==> config.mk <==
export PLATFORM = ihp-sg13g2
export DESIGN_NAME = argmax_unit
export DESIGN_NICKNAME = d
export VERILOG_FILES = /design/src/rtl/argmax_unit_pkg.sv /design/src/rtl/argmax_unit.sv
export SDC_FILE = /design/constraint.sdc
export NUM_CORES = 1
export LEC_CHECK = 0
export BUFFER_PORTS_ARGS = -buffer_cell sg13g2_buf_2
export CAP_MARGIN = 20
export CELL_PAD_IN_SITES_DETAIL_PLACEMENT = 1
export CELL_PAD_IN_SITES_GLOBAL_PLACEMENT = 1
export CORE_MARGIN = 24
export CORE_UTILIZATION = 47
export DETAILED_ROUTE_END_ITERATION = 6
export PLACE_DENSITY_LB_ADDON = 0.25
export SETUP_SLACK_MARGIN = 0.4
export SLEW_MARGIN = 40
export SYNTH_ARGS = -nofsm -noshare
export SYNTH_HDL_FRONTEND = slang
export SYNTH_SLANG_ARGS = --single-unit
==> constraint.sdc <==
create_clock -name clock -period 5.3 [get_ports clock]
set_input_delay 0.795 -clock clock [delete_from_list [all_inputs] [get_ports clock]]
set_output_delay 0.795 -clock clock [all_outputs]
set_load 0.01 [all_outputs]
==> src/rtl/argmax_unit_pkg.sv <==
// Shared fixed-point types and enums for the classifier datapath.
package argmax_unit_pkg;

    // Signed score format: INTEGER_WIDTH integer bits, FRACTION_WIDTH fraction bits.
    localparam int INTEGER_WIDTH  = 8;
    localparam int FRACTION_WIDTH = 8;

    typedef logic signed [INTEGER_WIDTH-1:-FRACTION_WIDTH] fixed_type;

    typedef enum logic [1:0] {
        ActNone,
        ActRelu,
        ActSigmoid
    } activation_type;

    typedef enum logic [1:0] {
        StIdle,
        StScan,
        StDone
    } argmax_state_type;

endpackage

==> src/rtl/argmax_unit.sv <==
// Sequential argmax over the scores of the final dense layer.
// A rising edge on inputs_ready captures all scores, then one entry is compared
// per cycle; index/output_ready appear NUM_INPUTS edges after the capture edge.
// Optional build macro ARGMAX_CONFIDENCE_EN adds the max_value output.
module argmax_unit
    import argmax_unit_pkg::*;
#(
    parameter int unsigned  NUM_INPUTS  = 10,
    localparam int unsigned INDEX_WIDTH = $clog2(NUM_INPUTS)
) (
    input  logic                                        clock,
    input  logic                                        reset,
    input  logic                                        inputs_ready,
    input  logic signed [INTEGER_WIDTH-1:-FRACTION_WIDTH] inputs [NUM_INPUTS],
    output logic [INDEX_WIDTH-1:0]                      index,
    output logic                                        output_ready
`ifdef ARGMAX_CONFIDENCE_EN
    ,
    output logic signed [INTEGER_WIDTH-1:-FRACTION_WIDTH] max_value
`endif
);

    // One extra bit so the counter can reach NUM_INPUTS, the "all compared" mark.
    localparam int unsigned         CNT_WIDTH = INDEX_WIDTH + 1;
    localparam logic [CNT_WIDTH-1:0] CNT_END  = CNT_WIDTH'(NUM_INPUTS);

    argmax_state_type       state_q, state_d;
    logic                   ready_q;
    logic                   start;
    logic [CNT_WIDTH-1:0]   counter_q, counter_d;
    fixed_type              best_value_q, best_value_d;
    logic [INDEX_WIDTH-1:0] best_index_q, best_index_d;
    logic [INDEX_WIDTH-1:0] index_q, index_d;
    logic                   output_ready_q, output_ready_d;
    fixed_type              buffer_q [NUM_INPUTS];
    fixed_type              candidate;
`ifdef ARGMAX_CONFIDENCE_EN
    fixed_type              max_value_q, max_value_d;
`endif

    assign start = inputs_ready && !ready_q;

    // Sample inputs_ready for rising-edge start detection.
    always_ff @(posedge clock or posedge reset) begin
        if (reset) begin
            ready_q <= 1'b0;
        end else begin
            ready_q <= inputs_ready;
        end
    end

    // Snapshot of the scores; later input changes cannot disturb a scan.
    always_ff @(posedge clock or posedge reset) begin
        if (reset) begin
            for (int i = 0; i < int'(NUM_INPUTS); i++) begin
                buffer_q[i] <= '0;
            end
        end else if (start) begin
            buffer_q <= inputs;
        end
    end

    // FSM and datapath registers.
    always_ff @(posedge clock or posedge reset) begin
        if (reset) begin
            state_q        <= StIdle;
            counter_q      <= '0;
            best_value_q   <= '0;
            best_index_q   <= '0;
            index_q        <= '0;
            output_ready_q <= 1'b0;
`ifdef ARGMAX_CONFIDENCE_EN
            max_value_q    <= '0;
`endif
        end else begin
            state_q        <= state_d;
            counter_q      <= counter_d;
            best_value_q   <= best_value_d;
            best_index_q   <= best_index_d;
            index_q        <= index_d;
            output_ready_q <= output_ready_d;
`ifdef ARGMAX_CONFIDENCE_EN
            max_value_q    <= max_value_d;
`endif
        end
    end

    // Next-state: start wins in every state; otherwise scan one entry per cycle.
    always_comb begin
        state_d        = state_q;
        counter_d      = counter_q;
        best_value_d   = best_value_q;
        best_index_d   = best_index_q;
        index_d        = index_q;
        output_ready_d = output_ready_q;
`ifdef ARGMAX_CONFIDENCE_EN
        max_value_d    = max_value_q;
`endif
        candidate      = buffer_q[counter_q[INDEX_WIDTH-1:0]];

        if (start) begin
            best_value_d   = inputs[0];
            best_index_d   = '0;
            counter_d      = CNT_WIDTH'(1);
            output_ready_d = 1'b0;
            state_d        = StScan;
        end else begin
            unique case (state_q)
                StScan: begin
                    if (counter_q == CNT_END) begin
                        index_d        = best_index_q;
                        output_ready_d = 1'b1;
`ifdef ARGMAX_CONFIDENCE_EN
                        max_value_d    = best_value_q;
`endif
                        state_d        = StDone;
                    end else begin
                        // Strict compare keeps the lowest index on ties.
                        if (candidate > best_value_q) begin
                            best_value_d = candidate;
                            best_index_d = counter_q[INDEX_WIDTH-1:0];
                        end
                        counter_d = counter_q + CNT_WIDTH'(1);
                    end
                end
                StIdle, StDone: begin
                end
                default: begin
                    state_d = StIdle;
                end
            endcase
        end
    end

    assign index        = index_q;
    assign output_ready = output_ready_q;
`ifdef ARGMAX_CONFIDENCE_EN
    assign max_value    = max_value_q;
`endif

endmodule

* Yosys cells after proc, flatten, opt, wreduce, memory -nomap -nowiden
Cells that the tools add are included.
** Storage, ports and cells
- Bits in registers :: 193
- Output and inout port bits :: 5
- Word-level logic and storage cells :: 60
** Operators by class
- Add/subtract/negate cells :: 1
- $lt $le $gt $ge :: 2
- Equal/unequal tests :: 6
- Muxes and demuxes :: 20
- Bitwise gates (word level) :: 2
- Reduce and logical (&&, ||, !) cells :: 12
** Operator list (number)
- $mux 16 :: 6
- $bmux 16 s4 :: 1
- $gt 16x16->1 :: 1
- $mux 4 :: 4
- $mux 5 :: 3
- $reduce_and 2->1 :: 3
- $reduce_and 3->1 :: 2
- $reduce_bool 2->1 :: 3
- $add 5x1->5 const B :: 1
- $eq 5x4->1 const B :: 1
- $ge 5x5->1 const B :: 1
- $not 4->5 :: 1
- $mux 2 :: 2
- $ne 2x2->1 const B :: 2
- $pmux 2 s2 :: 1
- $mux 1 :: 3
- $ne 3x3->1 const B :: 1
- $eq 2x1->1 const B :: 1
- $eq 2x2->1 const B :: 1
- $logic_not 2->1 :: 1
- $reduce_or 2->1 :: 1
- $logic_and 1x1->1 :: 1
- $logic_not 1->1 :: 1
- $not 1->1 :: 1

* Longest topological paths before layout
Gate-level depths: netlist of the first run.
- Word-level depth :: 9
- Mapped depth :: 15
- Depth with buffers taken out :: 10

* Worst setup path after synthesis of the first run
No wires, ideal clock.
- Kind :: register to register
- Start :: reg counter_q[1]
- End :: reg best_value_q[9]
- Arrival time :: 1.780 ns
- Setup slack :: 3.401 ns
- Cell stages (with the launch flop) :: 15
- Period minus slack after synthesis :: 1.899 ns
- Path through :: dfrbpq_1 > buf_16 > buf_16 > mux2_1 > nor2_1 > or4_1 > nand3_1 > nand4_1 > nor4_2 > and4_1 > a221oi_1 > buf_8 > buf_16 > or4_1 > nand3_1
** On the way
- Cells in the longest elaborated chain, start to end :: 8
- Elaborated cells between the ends (all ways) :: 13
- Those cells by class :: order compare: 1; eq/ne: 2; mux: 7; bitwise: 1; reduce/logical: 2
** RTL lines
- start, declared :: RTL line argmax_unit.sv:30 : logic [CNT_WIDTH-1:0] counter_q, counter_d;
- start signal, assigned :: RTL line argmax_unit.sv:77 : counter_q <= counter_d;
- parallel branches: the longest is 8 deep, another holds $gt 16x16->1
- end signal, assigned :: RTL line argmax_unit.sv:78 : best_value_q <= best_value_d;
- end, declared :: RTL line argmax_unit.sv:31 : fixed_type best_value_q, best_value_d;
Parallel ways; which one is timed is not known. The select of a mux whose other input is x is not followed.
A chain may end at the register's enable or synchronous reset.

* Worst setup path after layout of the first run
- Start :: reg counter_q[0]
- End :: reg best_index_q[3]
** On the way
- Cells in the longest elaborated chain, start to end :: 7
- Elaborated cells between the ends (all ways) :: 9
- Those cells by class :: order compare: 1; eq/ne: 2; mux: 3; bitwise: 1; reduce/logical: 2
** RTL lines
- $not 4->5 (implied by the code) :: RTL line argmax_unit.sv:99 : candidate = buffer_q[counter_q[INDEX_WIDTH-1:0]];
- $bmux 16 s4 :: RTL line argmax_unit.sv:99
- $mux 16 (implied by the code) (2 in series) :: RTL line argmax_unit.sv:99
- $gt 16x16->1 :: RTL line argmax_unit.sv:119 : if (candidate > best_value_q) begin
- $reduce_bool 2->1 (no source line)
- $reduce_and 3->1 (no source line) *
- end signal, assigned :: RTL line argmax_unit.sv:79 : best_index_q <= best_index_d;
- end, declared :: RTL line argmax_unit.sv:32 : logic [INDEX_WIDTH-1:0] best_index_q, best_index_d;
Every way passes the cells marked *; elsewhere a longest branch is shown, timed or not. The select of a mux whose other input is x is not followed.

==> impl_metrics.prom, run 1 <==
# TYPE chip_impl_metric gauge
chip_impl_metric{name="die_w",unit="um"} 245
chip_impl_info{name="clock-root-buffer",value="sg13g2_buf_8"} 1
chip_impl_metric{name="final.min_clock_period",unit="ns"} 3.37
chip_impl_metric{name="num_vias",unit=""} 7361
chip_impl_metric{name="worst_setup_hold_path_clk_slew",unit="ns"} 0.03
chip_impl_metric{name="maxCapViolations",unit=""} 0
chip_impl_info{name="path_type_of_the_worst_setup_path",value="flip-flop to flip-flop"} 1
chip_impl_metric{name="num_rows",unit=""} 51
chip_impl_metric{name="power_density",unit="nW/um^2"} 263
chip_impl_metric{name="final_min_period_over_clock_period",unit="%"} 63.7
chip_impl_info{name="grt_setup_unrepaired",value="false"} 1
chip_impl_metric{name="drc_violations_left",unit=""} 0
chip_impl_metric{name="post_route_cells_drive_above_1_share",unit="%"} 20.1
chip_impl_metric{name="setup_tns",unit="ns"} 0
chip_impl_metric{name="grt_start_max_net_pins",unit=""} 17
chip_impl_info{name="synthTopCellsByArea",value="sg13g2_dfrbpq_1 52%, sg13g2_mux2_1 22%, sg13g2_o21ai_1 3.1%, sg13g2_nor2_1 2.7%, sg13g2_nand3_1 1.8%"} 1
chip_impl_metric{name="drt-pass1-iter-count",unit=""} 4
chip_impl_metric{name="syn2layout_area_growth",unit="%"} 14.9
chip_impl_metric{name="final-max-slew-violation-count",unit=""} 0
chip_impl_metric{name="avgSynthCellArea",unit="um^2"} 20.6
chip_impl_metric{name="power.switching_fraction",unit="%"} 28.1
chip_impl_metric{name="synthesized_area",unit="um^2"} 18300
chip_impl_metric{name="yosys.cell_types.count",unit=""} 36
chip_impl_info{name="timing.critical_path.to_type",value="flip-flop"} 1
chip_impl_metric{name="timing_worst_slew_pin_value",unit="ns"} 0.463
chip_impl_metric{name="number_of_levels_in_the_clock_h_tree",unit=""} 5
chip_impl_metric{name="antennaDiodeCount",unit=""} 0
chip_impl_metric{name="place_inst",unit=""} 1091
chip_impl_metric{name="placeableCoreArea",unit="um^2"} 37900
chip_impl_metric{name="clkSinkCount",unit=""} 193
chip_impl_metric{name="synth-seq-cells",unit=""} 193
chip_impl_metric{name="globalRouteOverflowTotal",unit=""} 0
chip_impl_metric{name="cts.repair_timing.setup_buffer_count",unit=""} 0
chip_impl_metric{name="metal3_length",unit="um"} 20400
chip_impl_metric{name="crit_fanout",unit=""} 8
chip_impl_info{name="most_numerous_cell_in_the_yosys_netlist",value="sg13g2_mux2_1"} 1
chip_impl_info{name="status",value="finished with violations"} 1
chip_impl_metric{name="numCtsBuffers",unit=""} 49
chip_impl_metric{name="sequential_element_share_of_the_synthesized_area",unit="%"} 51.7
chip_impl_metric{name="die-height",unit="um"} 245
chip_impl_metric{name="clk_latency",unit="ns"} 0.38
chip_impl_metric{name="routedLengthmetal2",unit="um"} 20000
chip_impl_metric{name="clock_power_share",unit="%"} 24.4
chip_impl_metric{name="hpwl",unit="um"} 32600
chip_impl_metric{name="post_synthesis_net_count",unit=""} 1049
chip_impl_metric{name="intPower",unit="W"} 0.00397
chip_impl_metric{name="hold_buffers",unit=""} 0
chip_impl_metric{name="first_global_vias",unit=""} 8322
chip_impl_metric{name="place_congestion",unit=""} 0.521
chip_impl_metric{name="fanout_violations",unit=""} 1
chip_impl_metric{name="metal4_length",unit="um"} 303
chip_impl_metric{name="netSwitchingPower",unit="W"} 0.00155
chip_impl_metric{name="combPwrFrac",unit="%"} 31.4
chip_impl_metric{name="ys.warnings.count",unit=""} 1
chip_impl_metric{name="antenna_found_initial",unit=""} 0
chip_impl_metric{name="io_buffers",unit=""} 167
chip_impl_metric{name="top_level_ports",unit=""} 168
chip_impl_metric{name="leakagePower",unit="nW"} 1110
chip_impl_metric{name="grt_use_total",unit="%"} 8.87
chip_impl_metric{name="nWellTaps",unit=""} 0
chip_impl_metric{name="initial_util",unit="%"} 48.2
chip_impl_metric{name="post_drt_wl_per_cell",unit="um"} 35.7
chip_impl_metric{name="worst_hold_path_cell_count",unit=""} 2
chip_impl_metric{name="ant_nets",unit=""} 0
chip_impl_metric{name="critical_path_required_time",unit="ns"} 5.54
chip_impl_info{name="hold_class",value="flip-flop to flip-flop"} 1
chip_impl_metric{name="first_pass_grt_wire_length",unit="um"} 61500
chip_impl_metric{name="yosysTopAreaCellShare",unit="%"} 51.7
chip_impl_info{name="top_layer_used",value="Metal4"} 1
chip_impl_metric{name="wl",unit="um"} 40800
chip_impl_info{name="cts_tree",value="built"} 1
chip_impl_metric{name="drtIter0Drc",unit=""} 292
chip_impl_metric{name="seq_power_share",unit="%"} 44.2
chip_impl_metric{name="die_area",unit="um^2"} 60100
chip_impl_info{name="synth_top_cells_by_count",value="222 x sg13g2_mux2_1, 193 x sg13g2_dfrbpq_1, 67 x sg13g2_nor2_1"} 1
chip_impl_metric{name="vdd_ir_drop_max",unit="V"} 0.00486
chip_impl_metric{name="cts_max_path_buffers",unit=""} 3
chip_impl_info{name="cp-start-kind",value="flip-flop"} 1
chip_impl_metric{name="ff2ff_path_depth",unit=""} 15
chip_impl_metric{name="final_cell_count_no_fill",unit=""} 1141
chip_impl_metric{name="fmax",unit="GHz"} 0.296
chip_impl_metric{name="report.final.hold_viol_count",unit=""} 0
chip_impl_metric{name="maxSlewHeadroom",unit="%"} 81.5
chip_impl_metric{name="netlist_instances",unit=""} 886
chip_impl_info{name="dominantRegCellSynth",value="sg13g2_dfrbpq_1"} 1
chip_impl_metric{name="post_drt_via_cell_ratio",unit=""} 6.45
chip_impl_metric{name="fin_nets",unit=""} 1305
chip_impl_info{name="synth_largest_area_cell",value="sg13g2_dfrbpq_1"} 1
chip_impl_metric{name="report.final.setup_viol",unit=""} 0
chip_impl_metric{name="post_cts_resize_count",unit=""} 0
chip_impl_metric{name="crit_arrival",unit="ns"} 3.62
chip_impl_info{name="failed_checks",value="max-fanout violations"} 1
chip_impl_metric{name="skew",unit="ns"} 0.0133
## logic make-up (layout without fill, tap and decap cells)
family                    count (synthesis)  after routing  share of synthesized area, %
DFF                                     193            193                          51.7
buffers and inverters                    92            347                          6.51
and+or+nand+nor                         265            265                          13.4
muxes                                   222            222                          22.0
xor gates and xnor gates                  6              6                         0.477
AOI/OAI and AO/OA                       108            108                          5.85
## final timing paths
kind                                      startpoint                          end  slack, ns
min                        buffer_q[159]$_DFFE_PP0P_    buffer_q[159]$_DFFE_PP0P_       0.31
max in group asynchronous                      reset     buffer_q[30]$_DFFE_PP0P_       3.32
max reg2reg                 counter_q[0]$_DFFE_PP0P_  best_index_q[3]$_DFFE_PP0P_       1.93
min reg2reg                buffer_q[159]$_DFFE_PP0P_    buffer_q[159]$_DFFE_PP0P_       0.31
min in group asynchronous                      reset    buffer_q[148]$_DFFE_PP0P_       0.80
max                         counter_q[0]$_DFFE_PP0P_  best_index_q[3]$_DFFE_PP0P_       1.93
## routing by layer
metal / up-vias / track usage, %
Metal2: 3508 / 19.8
Metal1: 3809 / -
Metal3: 44 / 16.0
Metal5: - / 0
Metal4: 0 / 0
## cell usage in the layout (no fill, tap or decap), types with 14 or more instances in the layout
| cell | netlist | routed |
|---|---|---|
| sg13g2_mux2_1 | 222 | 222 |
| sg13g2_buf_2 | 5 | 167 |
| sg13g2_nand3_1 | 37 | 37 |
| sg13g2_and2_1 | 14 | 14 |
| sg13g2_o21ai_1 | 63 | 63 |
| sg13g2_nor2_1 | 67 | 67 |
| sg13g2_buf_1 | 30 | 103 |
| sg13g2_buf_16 | 7 | 16 |
| sg13g2_inv_1 | 26 | 27 |
| sg13g2_dfrbpq_1 | 193 | 193 |
| sg13g2_nand2_1 | 38 | 38 |
| sg13g2_nor3_1 | 17 | 17 |
| sg13g2_a21oi_1 | 18 | 18 |
| sg13g2_buf_8 | 14 | 33 |
## metrics by stage
step | hold slack (ns) | total power, W | setup slack (ns) | instance area (um^2) | util (%)
detailed placement | 0.296 | 0.00417 | 2.03 | 19500 | 51.4
finish | 0.305 | 0.00553 | 1.93 | 21000 | 55.4
global placement | 0.289 | 0.00413 | 2.14 | 19500 | 51.4
CTS | 0.307 | 0.00553 | 1.97 | 21000 | 55.4
floorplan | 0.275 | 0.00404 | 1.02 | 18300 | -
global route | 0.319 | 0.00578 | 1.70 | 21000 | 55.4
## power groups by stage
stage / logic (W) / registers (W) / clock network (W)
finish: 0.00174 / 0.00244 / 0.00135
global route: 0.00190 / 0.00247 / 0.00142
CTS: 0.00173 / 0.00244 / 0.00136
detailed placement: 0.00171 / 0.00246 / 0
global placement: 0.00167 / 0.00245 / 0
floorplan: 0.00162 / 0.00242 / 0
## critical path, cell delays in order (launching register included)
cell             delay (ns)
sg13g2_dfrbpq_1        0.31
sg13g2_buf_1           0.23
sg13g2_buf_1           0.18
sg13g2_buf_1           0.17
sg13g2_buf_1           0.27
sg13g2_mux2_1          0.22
sg13g2_nor2_1          0.06
sg13g2_or4_1           0.16
sg13g2_mux2_1          0.18
sg13g2_and4_1          0.11
sg13g2_or4_1           0.22
sg13g2_a221oi_1        0.39
sg13g2_buf_1           0.28
sg13g2_buf_1           0.22
sg13g2_o21ai_1         0.12
sg13g2_a21oi_1         0.10
## state kept, by name, indices dropped and copies added, names as in the netlist
| register | flops |
|---|---|
| best_index_q | 4 |
| output_ready | 1 |
| state_q | 2 |
| counter_q | 5 |
| best_value_q | 16 |
| buffer_q | 160 |
| index | 4 |
| ready_q | 1 |
## final cells by class
cell class	count	area [um^2]
inverter	27	149
timing repair buffer	270	2260
sequential	193	9450
clock inverter	1	5.44
multi-input combinational	601	7630
clock buffer	49	1500
fill	2336	16900
Note: power is estimated with default switching activity, not from simulation.
==> run 2, diff against run 1 <==
--- a/config.mk
+++ b/config.mk
@@ -5,12 +5,13 @@
 export SDC_FILE = /design/constraint.sdc
 export NUM_CORES = 1
 export LEC_CHECK = 0
+export ABC_AREA = 1
 export BUFFER_PORTS_ARGS = -buffer_cell sg13g2_buf_2
 export CAP_MARGIN = 20
 export CELL_PAD_IN_SITES_DETAIL_PLACEMENT = 1
 export CELL_PAD_IN_SITES_GLOBAL_PLACEMENT = 1
 export CORE_MARGIN = 24
-export CORE_UTILIZATION = 47
+export CORE_UTILIZATION = 46
 export DETAILED_ROUTE_END_ITERATION = 6
 export PLACE_DENSITY_LB_ADDON = 0.25
 export SETUP_SLACK_MARGIN = 0.4
==> constraint.sdc (replaced) <==
create_clock -name clock -period 3.3 [get_ports clock]
set_input_delay 0.495 -clock clock [delete_from_list [all_inputs] [get_ports clock]]
set_output_delay 0.495 -clock clock [all_outputs]
set_load 0.01 [all_outputs]
==> run 2 against run 1 <==
Net effect:
- the flow still finishes with violations (max-fanout violations)
- worst setup slack worse by 1.2 ns
- register-to-register slack worse by 1.2 ns
- area after synthesis is 5.2% lower
- clock skew is 0.0071 ns lower
- first-iteration DRC count is 4.8% higher
- synthesized cell count is 6.8% higher
- fmax is 29% higher
- clock power is 59% higher
- clock-buffer cell count stayed put
- critical endpoint is now best_value_q[15]$_DFFE_PP0P_
- largest cell class unchanged
- largest power group unchanged
- highest routed layer is now Metal5
==> impl_metrics.prom, run 2 <==
# TYPE chip_impl_metric gauge
chip_impl_info{name="status",value="finished with violations"} 1
chip_impl_info{name="failed_checks",value="max-fanout violations"} 1
chip_impl_info{name="layout_common_cells",value="193 x sg13g2_dfrbpq_1, 172 x sg13g2_buf_2, 147 x sg13g2_nand2_1"} 1
chip_impl_metric{name="globalRouteOverflowTotal",unit=""} 0
chip_impl_metric{name="largest_register_ff_count",unit=""} 160
chip_impl_metric{name="sequential_element_share_of_the_synthesized_area",unit="%"} 54.6
chip_impl_metric{name="number_of_levels_in_the_clock_h_tree",unit=""} 5
chip_impl_metric{name="skew",unit="ns"} 0.00627
chip_impl_metric{name="netlist_instances",unit=""} 946
chip_impl_metric{name="numCtsBuffers",unit=""} 49
chip_impl_metric{name="post_synthesis_net_count",unit=""} 1109
chip_impl_metric{name="fmax",unit="GHz"} 0.383
chip_impl_metric{name="worst_setup_hold_path_clk_slew",unit="ns"} 0.03
chip_impl_info{name="synth_largest_area_cell",value="sg13g2_dfrbpq_1"} 1
chip_impl_metric{name="drt-pass1-iter-count",unit=""} 4
chip_impl_metric{name="vdd_ir_drop_max",unit="V"} 0.00963
chip_impl_metric{name="ys.warnings.count",unit=""} 1
chip_impl_metric{name="grt_use_total",unit="%"} 9.02
chip_impl_info{name="cp-start-kind",value="flip-flop"} 1
chip_impl_metric{name="initial_util",unit="%"} 47.3
chip_impl_metric{name="placeableCoreArea",unit="um^2"} 36700
chip_impl_metric{name="maxSlewHeadroom",unit="%"} 79.1
chip_impl_metric{name="die_area",unit="um^2"} 58600
chip_impl_info{name="timing.critical_path.to_type",value="flip-flop"} 1
chip_impl_metric{name="top_level_ports",unit=""} 168
chip_impl_metric{name="synth-seq-cells",unit=""} 193
chip_impl_metric{name="die-height",unit="um"} 242
chip_impl_metric{name="leakagePower",unit="nW"} 1040
chip_impl_metric{name="avgSynthCellArea",unit="um^2"} 18.3
chip_impl_metric{name="clk_latency",unit="ns"} 0.37
chip_impl_info{name="grt_setup_unrepaired",value="false"} 1
chip_impl_info{name="clock-root-buffer",value="sg13g2_buf_8"} 1
chip_impl_metric{name="grt_start_max_net_pins",unit=""} 17
chip_impl_metric{name="power_density",unit="nW/um^2"} 418
chip_impl_metric{name="hold_buffers",unit=""} 0
chip_impl_info{name="path_type_of_the_worst_setup_path",value="flip-flop to flip-flop"} 1
chip_impl_metric{name="antennaDiodeCount",unit=""} 0
chip_impl_metric{name="timing_worst_slew_pin_value",unit="ns"} 0.523
chip_impl_info{name="synthTopCellsByArea",value="sg13g2_dfrbpq_1 55%, sg13g2_mux2_1 14%, sg13g2_nand2_1 6.2%, sg13g2_nand3_1 4.8%, sg13g2_o21ai_1 3.4%"} 1
chip_impl_metric{name="place_congestion",unit=""} 0.530
chip_impl_metric{name="report.final.setup_viol",unit=""} 0
chip_impl_metric{name="post_drt_via_cell_ratio",unit=""} 6.08
chip_impl_metric{name="report.final.hold_viol_count",unit=""} 0
chip_impl_info{name="synth_top_cells_by_count",value="193 x sg13g2_dfrbpq_1, 147 x sg13g2_nand2_1, 130 x sg13g2_mux2_1"} 1
chip_impl_info{name="most_common_cell_after_layout_fill_and_taps_aside",value="sg13g2_dfrbpq_1"} 1
chip_impl_metric{name="total_power",unit="W"} 0.00853
chip_impl_metric{name="maxCapViolations",unit=""} 0
chip_impl_metric{name="fanout_violations",unit=""} 1
chip_impl_metric{name="yosys.cell_types.count",unit=""} 30
chip_impl_metric{name="hpwl",unit="um"} 32000
chip_impl_metric{name="critical_path_required_time",unit="ns"} 3.55
chip_impl_info{name="largest_registers",value="buffer_q: 160 flops, best_value_q: 16 flops, counter_q: 5 flops"} 1
chip_impl_metric{name="wl",unit="um"} 39800
chip_impl_metric{name="post_drt_wl_per_cell",unit="um"} 32.6
chip_impl_metric{name="crit_fanout",unit=""} 7
chip_impl_metric{name="final.min_clock_period",unit="ns"} 2.61
chip_impl_metric{name="die_w",unit="um"} 242
chip_impl_metric{name="num_rows",unit=""} 50
chip_impl_metric{name="fin_nets",unit=""} 1385
chip_impl_metric{name="final_min_period_over_clock_period",unit="%"} 79.2
chip_impl_info{name="most_numerous_cell_in_the_yosys_netlist",value="sg13g2_dfrbpq_1"} 1
chip_impl_metric{name="yosysTopAreaCellShare",unit="%"} 54.6
chip_impl_metric{name="setup_tns",unit="ns"} 0
chip_impl_metric{name="cts_max_path_buffers",unit=""} 3
chip_impl_metric{name="num_vias",unit=""} 7423
chip_impl_metric{name="drc_violations_left",unit=""} 0
chip_impl_info{name="largest-register",value="buffer_q"} 1
chip_impl_metric{name="syn2layout_area_growth",unit="%"} 17.8
chip_impl_metric{name="drtIter0Drc",unit=""} 306
chip_impl_metric{name="ant_nets",unit=""} 0
chip_impl_metric{name="first_global_vias",unit=""} 8367
chip_impl_info{name="cts_tree",value="built"} 1
chip_impl_metric{name="clkSinkCount",unit=""} 193
chip_impl_info{name="hold_class",value="input port to flip-flop"} 1
chip_impl_metric{name="synthesized_area",unit="um^2"} 17300
chip_impl_metric{name="nWellTaps",unit=""} 0
chip_impl_metric{name="io_buffers",unit=""} 167
chip_impl_info{name="dominantRegCellSynth",value="sg13g2_dfrbpq_1"} 1
chip_impl_metric{name="final-max-slew-violation-count",unit=""} 0
chip_impl_metric{name="post_route_cells_drive_above_1_share",unit="%"} 21.2
chip_impl_metric{name="first_pass_grt_wire_length",unit="um"} 59900
chip_impl_metric{name="crit_arrival",unit="ns"} 2.87
chip_impl_metric{name="antenna_found_initial",unit=""} 0
[run 2: stage by stage]
step | hold WS [ns] | utilization [%] | instance area (um^2) | cells | setup WS, ns
detailed placement | 0.293 | 51.5 | 18900 | 1168 | 0.661
finish | 0.219 | 55.7 | 20400 | 1221 | 0.686
floorplan | 0.263 | - | 17300 | 946 | 0.934
global route | 0.188 | 55.7 | 20400 | 1221 | 0.408
CTS | 0.200 | 55.6 | 20400 | 1218 | 0.630
global placement | 0.281 | 51.5 | 18900 | 1168 | 0.783
[run 2: final cells by class]
class | count | area [um^2]
clock buffer | 49 | 1500
clock inverter | 1 | 5.44
fill | 2347 | 16200
inverter | 63 | 379
multi-input combinational | 633 | 6710
sequential | 193 | 9450
timing repair buffer | 282 | 2360
[run 2: what timing repair did]
action                                  CTS  global route
resized for setup                         0             3
endpoints found under the setup margin    0            16
setup buffers                             0             3
[run 2: cell families (layout without fill, tap and decap cells)]
| group | count (synthesis) | in the layout | share of synthesized area (%) |
|---|---|---|---|
| simple gates | 368 | 368 | 17.9 |
| compound gates | 134 | 134 | 7.15 |
| buf+inv | 120 | 395 | 6.69 |
| xor+xnor | 1 | 1 | 0.0838 |
| mux | 130 | 130 | 13.6 |
| flops | 193 | 193 | 54.6 |
[run 2: path summary, 6_finish.rpt]
kind | start | endpoint | slack [ns] | cells past startpoint
min in group asynchronous | reset | buffer_q[156]$_DFFE_PP0P_ | 0.43 | 2
setup / recovery | counter_q[0]$_DFFE_PP0P_ | best_value_q[15]$_DFFE_PP0P_ | 0.69 | 22
setup reg to reg | counter_q[0]$_DFFE_PP0P_ | best_value_q[15]$_DFFE_PP0P_ | 0.69 | 22
hold reg to reg | buffer_q[26]$_DFFE_PP0P_ | buffer_q[26]$_DFFE_PP0P_ | 0.30 | 2
hold / removal | inputs_ready | ready_q$_DFF_PP0_ | 0.22 | 1
max in group asynchronous | reset | buffer_q[32]$_DFFE_PP0P_ | 2.00 | 6
[run 2: worst max-delay path, cell delays in order (launching register included)]
cell	delay, ns
sg13g2_dfrbpq_1	0.27
sg13g2_buf_1	0.18
sg13g2_buf_1	0.18
sg13g2_buf_1	0.17
sg13g2_buf_1	0.16
sg13g2_nand2b_1	0.08
sg13g2_nand3_1	0.05
sg13g2_nand2_1	0.06
sg13g2_nand3_1	0.07
sg13g2_nand2_1	0.08
sg13g2_nand2b_1	0.05
sg13g2_nand2_1	0.08
sg13g2_nor2_1	0.09
sg13g2_nand4_1	0.13
sg13g2_nor2_1	0.12
sg13g2_nand2_2	0.07
sg13g2_nor2_2	0.07
sg13g2_nor2b_2	0.06
sg13g2_nand2_2	0.08
sg13g2_buf_1	0.14
sg13g2_buf_1	0.15
sg13g2_nand3_1	0.11
sg13g2_nand2_2	0.05
[run 2: routing by layer]
metal / wire length, um / share of wire, % / vias to the layer above / track usage, %
Metal5: 57 / 0.14 / - / 0
Metal1: - / - / 3885 / -
Metal3: 18800 / 47 / 76 / 15.4
Metal4: 417 / 1.0 / 5 / 0
Metal2: 20500 / 52 / 3457 / 21.2
[run 2: where the power goes]
part | total, W | internal (W) | switching [W]
combinational | 0.00247 | 0.000936 | 0.00154
clock | 0.00215 | 0.00144 | 0.000714
sequential | 0.00390 | 0.00373 | 0.000172
total | 0.00853 | 0.00610 | 0.00242
==> run 3, diff against run 2 <==
--- a/config.mk
+++ b/config.mk
@@ -5,13 +5,13 @@
 export SDC_FILE = /design/constraint.sdc
 export NUM_CORES = 1
 export LEC_CHECK = 0
-export ABC_AREA = 1
+export ABC_AREA = 0
 export BUFFER_PORTS_ARGS = -buffer_cell sg13g2_buf_2
 export CAP_MARGIN = 20
 export CELL_PAD_IN_SITES_DETAIL_PLACEMENT = 1
 export CELL_PAD_IN_SITES_GLOBAL_PLACEMENT = 1
 export CORE_MARGIN = 24
-export CORE_UTILIZATION = 46
+export CORE_UTILIZATION = 43
 export DETAILED_ROUTE_END_ITERATION = 6
 export PLACE_DENSITY_LB_ADDON = 0.25
 export SETUP_SLACK_MARGIN = 0.4
==> constraint.sdc (replaced) <==
create_clock -name clock -period 2.1 [get_ports clock]
set_input_delay 0.315 -clock clock [delete_from_list [all_inputs] [get_ports clock]]
set_output_delay 0.315 -clock clock [all_outputs]
set_load 0.01 [all_outputs]
==> run 3 against run 2 <==
Net effect:
- global-route usage is 0.14 points lower
- utilization is 0.44 points lower
- first-iteration DRC count is 9.2% higher
- die area is 10% higher
- flip-flop and latch count stayed put
- the run ends with max-fanout violations, negative setup slack unresolved
- design area is 12% higher
- via count is 4.9% higher
- largest cell class unchanged
- wire length is 9.4% higher
- non-clock buffer count is 116 higher
- worst setup slack worse by 0.84 ns
==> impl_metrics.prom, run 3 (synthesized netlist as in run 1, its figures left out) <==
# TYPE chip_impl_metric gauge
chip_impl_info{name="status",value="finished with violations"} 1
chip_impl_info{name="failed_checks",value="max-fanout violations, negative setup slack"} 1
chip_impl_metric{name="final-max-slew-violation-count",unit=""} 0
chip_impl_metric{name="antennaDiodeCount",unit=""} 0
chip_impl_metric{name="final_core_utilization",unit="%"} 55.3
chip_impl_metric{name="final_cell_count_no_fill",unit=""} 1271
chip_impl_metric{name="fanout_violations",unit=""} 1
chip_impl_metric{name="largest_register_ff_count",unit=""} 160
chip_impl_metric{name="grt_start_max_net_pins",unit=""} 17
chip_impl_metric{name="timing_worst_slew_pin_value",unit="ns"} 0.511
chip_impl_metric{name="maxSlewHeadroom",unit="%"} 79.6
chip_impl_metric{name="crit_fanout",unit=""} 6
chip_impl_metric{name="ant_nets",unit=""} 0
chip_impl_info{name="cp-start-kind",value="flip-flop"} 1
chip_impl_metric{name="final_min_period_over_clock_period",unit="%"} 107
chip_impl_metric{name="grt_use_total",unit="%"} 8.88
chip_impl_metric{name="critical-path-max-stage-delay",unit="ns"} 0.24
chip_impl_info{name="cts_tree",value="built"} 1
chip_impl_metric{name="globalRouteOverflowTotal",unit=""} 0
chip_impl_metric{name="report.final.setup_viol",unit=""} 20
chip_impl_metric{name="die_w",unit="um"} 254
chip_impl_metric{name="worst_setup_hold_path_clk_slew",unit="ns"} 0.03
chip_impl_metric{name="total_power",unit="W"} 0.0158
chip_impl_metric{name="numCtsBuffers",unit=""} 49
chip_impl_metric{name="die-height",unit="um"} 254
chip_impl_info{name="path_type_of_the_worst_setup_path",value="flip-flop to flip-flop"} 1
chip_impl_metric{name="post_drt_via_cell_ratio",unit=""} 6.13
chip_impl_metric{name="maxCapViolations",unit=""} 0
chip_impl_metric{name="fmax",unit="GHz"} 0.444
chip_impl_metric{name="hpwl",unit="um"} 34300
chip_impl_metric{name="hold_buffers",unit=""} 0
chip_impl_info{name="min_from",value="inputs_ready"} 1
chip_impl_metric{name="die_area",unit="um^2"} 64600
chip_impl_info{name="timing.critical_path.to_type",value="flip-flop"} 1
chip_impl_metric{name="drc_violations_left",unit=""} 0
chip_impl_metric{name="syn2layout_area_growth",unit="%"} 24.8
chip_impl_info{name="largest_registers",value="buffer_q: 160 flops, best_value_q: 16 flops, counter_q: 5 flops"} 1
chip_impl_metric{name="place_inst",unit=""} 1184
chip_impl_metric{name="leakagePower",unit="nW"} 1210
chip_impl_metric{name="post_route_cells_drive_above_1_share",unit="%"} 27.3
chip_impl_metric{name="critical_path_required_time",unit="ns"} 2.35
chip_impl_info{name="crit_path_start",value="counter_q[0]$_DFFE_PP0P_"} 1
chip_impl_metric{name="vdd_ir_drop_max",unit="V"} 0.0115
chip_impl_metric{name="num_rows",unit=""} 53
chip_impl_metric{name="nWellTaps",unit=""} 0
chip_impl_metric{name="post_drt_wl_per_cell",unit="um"} 34.2
chip_impl_metric{name="report.final.hold_viol_count",unit=""} 0
chip_impl_metric{name="skew",unit="ns"} 0.00721
chip_impl_info{name="cpMaxStageDelayCell",value="sg13g2_dfrbpq_2"} 1
chip_impl_metric{name="final.min_clock_period",unit="ns"} 2.25
chip_impl_info{name="largest-register",value="buffer_q"} 1
chip_impl_metric{name="initial_util",unit="%"} 44.3
chip_impl_info{name="layout_common_cells",value="221 x sg13g2_mux2_1, 221 x sg13g2_buf_2, 190 x sg13g2_dfrbpq_1"} 1
chip_impl_metric{name="clk_latency",unit="ns"} 0.37
chip_impl_metric{name="drt-pass1-iter-count",unit=""} 4
chip_impl_metric{name="cts_max_path_buffers",unit=""} 3
chip_impl_metric{name="place_congestion",unit=""} 0.529
chip_impl_info{name="crit_chain",value="buf_8 > buf_8 > mux2_1 > nand3_1 > nand2_1 > nand2b_1 > nand4_1 > nor4_2 > and4_1 > a221oi_1 > buf_2 > buf_1 > or4_1 > nand3_1"} 1
chip_impl_metric{name="num_vias",unit=""} 7786
chip_impl_info{name="hold_class",value="input port to flip-flop"} 1
chip_impl_info{name="grt_setup_unrepaired",value="true"} 1
chip_impl_metric{name="antenna_found_initial",unit=""} 0
chip_impl_metric{name="setup_tns",unit="ns"} -2.17
chip_impl_metric{name="drtIter0Drc",unit=""} 334
chip_impl_metric{name="placeableCoreArea",unit="um^2"} 41300
chip_impl_metric{name="first_pass_grt_wire_length",unit="um"} 65400
chip_impl_metric{name="first_global_vias",unit=""} 8974
chip_impl_info{name="regToRegStartpoint",value="counter_q[0]$_DFFE_PP0P_"} 1
chip_impl_metric{name="wl",unit="um"} 43500
chip_impl_metric{name="clkSinkCount",unit=""} 193
chip_impl_metric{name="io_buffers",unit=""} 167
chip_impl_metric{name="power_density",unit="nW/um^2"} 693
chip_impl_metric{name="holdWs",unit="ns"} 0.0446
chip_impl_metric{name="fillCellCount",unit=""} 2601
chip_impl_metric{name="number_of_levels_in_the_clock_h_tree",unit=""} 5
chip_impl_metric{name="top_level_ports",unit=""} 168
chip_impl_metric{name="fin_nets",unit=""} 1433
chip_impl_info{name="clock-root-buffer",value="sg13g2_buf_8"} 1
chip_impl_metric{name="crit_arrival",unit="ns"} 2.50
chip_impl_metric{name="post-route-worst-setup-slack",unit="ns"} -0.151
## run 3: cell types whose count changed in the layout (fill, tap and decap cells not counted), sizes merged, moves of 8 or more
cell / delta
or2: +8
nor3: +11
nor2: +39
nor4: +8
nand2b: -27
inv: -36
buf: +118
a21oi: -40
nand2: -131
or4: +13
mux2: +92
and2: +14
nand3: -54
## run 3: repair_timing
action | in CTS | in global routing
setup endpoints to repair | 20 | 20
setup buffers | 29 | 6
pin swaps | 34 | 16
gates resized for setup | 35 | 19
gates cloned | 0 | 0
## run 3: through the flow
stage	instance area [um^2]	worst slack, ns
6_report	22800	-0.151
5_1_grt	22800	-0.292
4_1_cts	22600	-0.0799
3_5_place_dp	20700	-0.319
3_3_place_gp	20700	-0.325
2_1_floorplan	18300	0.290
## run 3: metal layers
layer	GRT usage [%]	wire, um	up-vias
Metal1	-	-	4077
Metal2	20.1	21900	3618
Metal3	15.7	21000	89
Metal4	0.0200	585	2
Metal5	0	3	-
## run 3: area by class of cell
cell class | instances | area, um^2 | area share [%]
clock buffer | 51 | 1520 | 6.66
clock inverter | 1 | 5.44 | 0.0239
inverter | 27 | 154 | 0.677
multi-input combinational | 601 | 7710 | 33.8
sequential | 193 | 9460 | 41.5
timing repair buffer | 398 | 3950 | 17.3
## run 3: power breakdown
group / switching [W] / total [W] / internal (W)
clock: 0.00115 / 0.00343 / 0.00227
sequential: 0.000317 / 0.00616 / 0.00584
combinational: 0.00292 / 0.00621 / 0.00329
## run 3: worst max-delay path: cells and delay by family (launching register included)
family	cells	cell delay, ns
AO/OA/AOI/OAI	1	0.11
buffers and inverters	4	0.45
flip-flops	1	0.24
multiplexers	1	0.15
AND/OR/NAND/NOR	8	1.18
## run 3: worst paths after layout
check                                               to  slack (ns)  depth (start not counted)
max                        best_value_q[4]$_DFFE_PP0P_       -0.15                         14
min                                  ready_q$_DFF_PP0_        0.04                          1
max reg2reg                best_value_q[4]$_DFFE_PP0P_       -0.15                         14
min reg2reg                  buffer_q[151]$_DFFE_PP0P_        0.30                          2
max in group asynchronous     buffer_q[28]$_DFFE_PP0P_        1.27                          5
min in group asynchronous     buffer_q[58]$_DFFE_PP0P_        0.32                          3
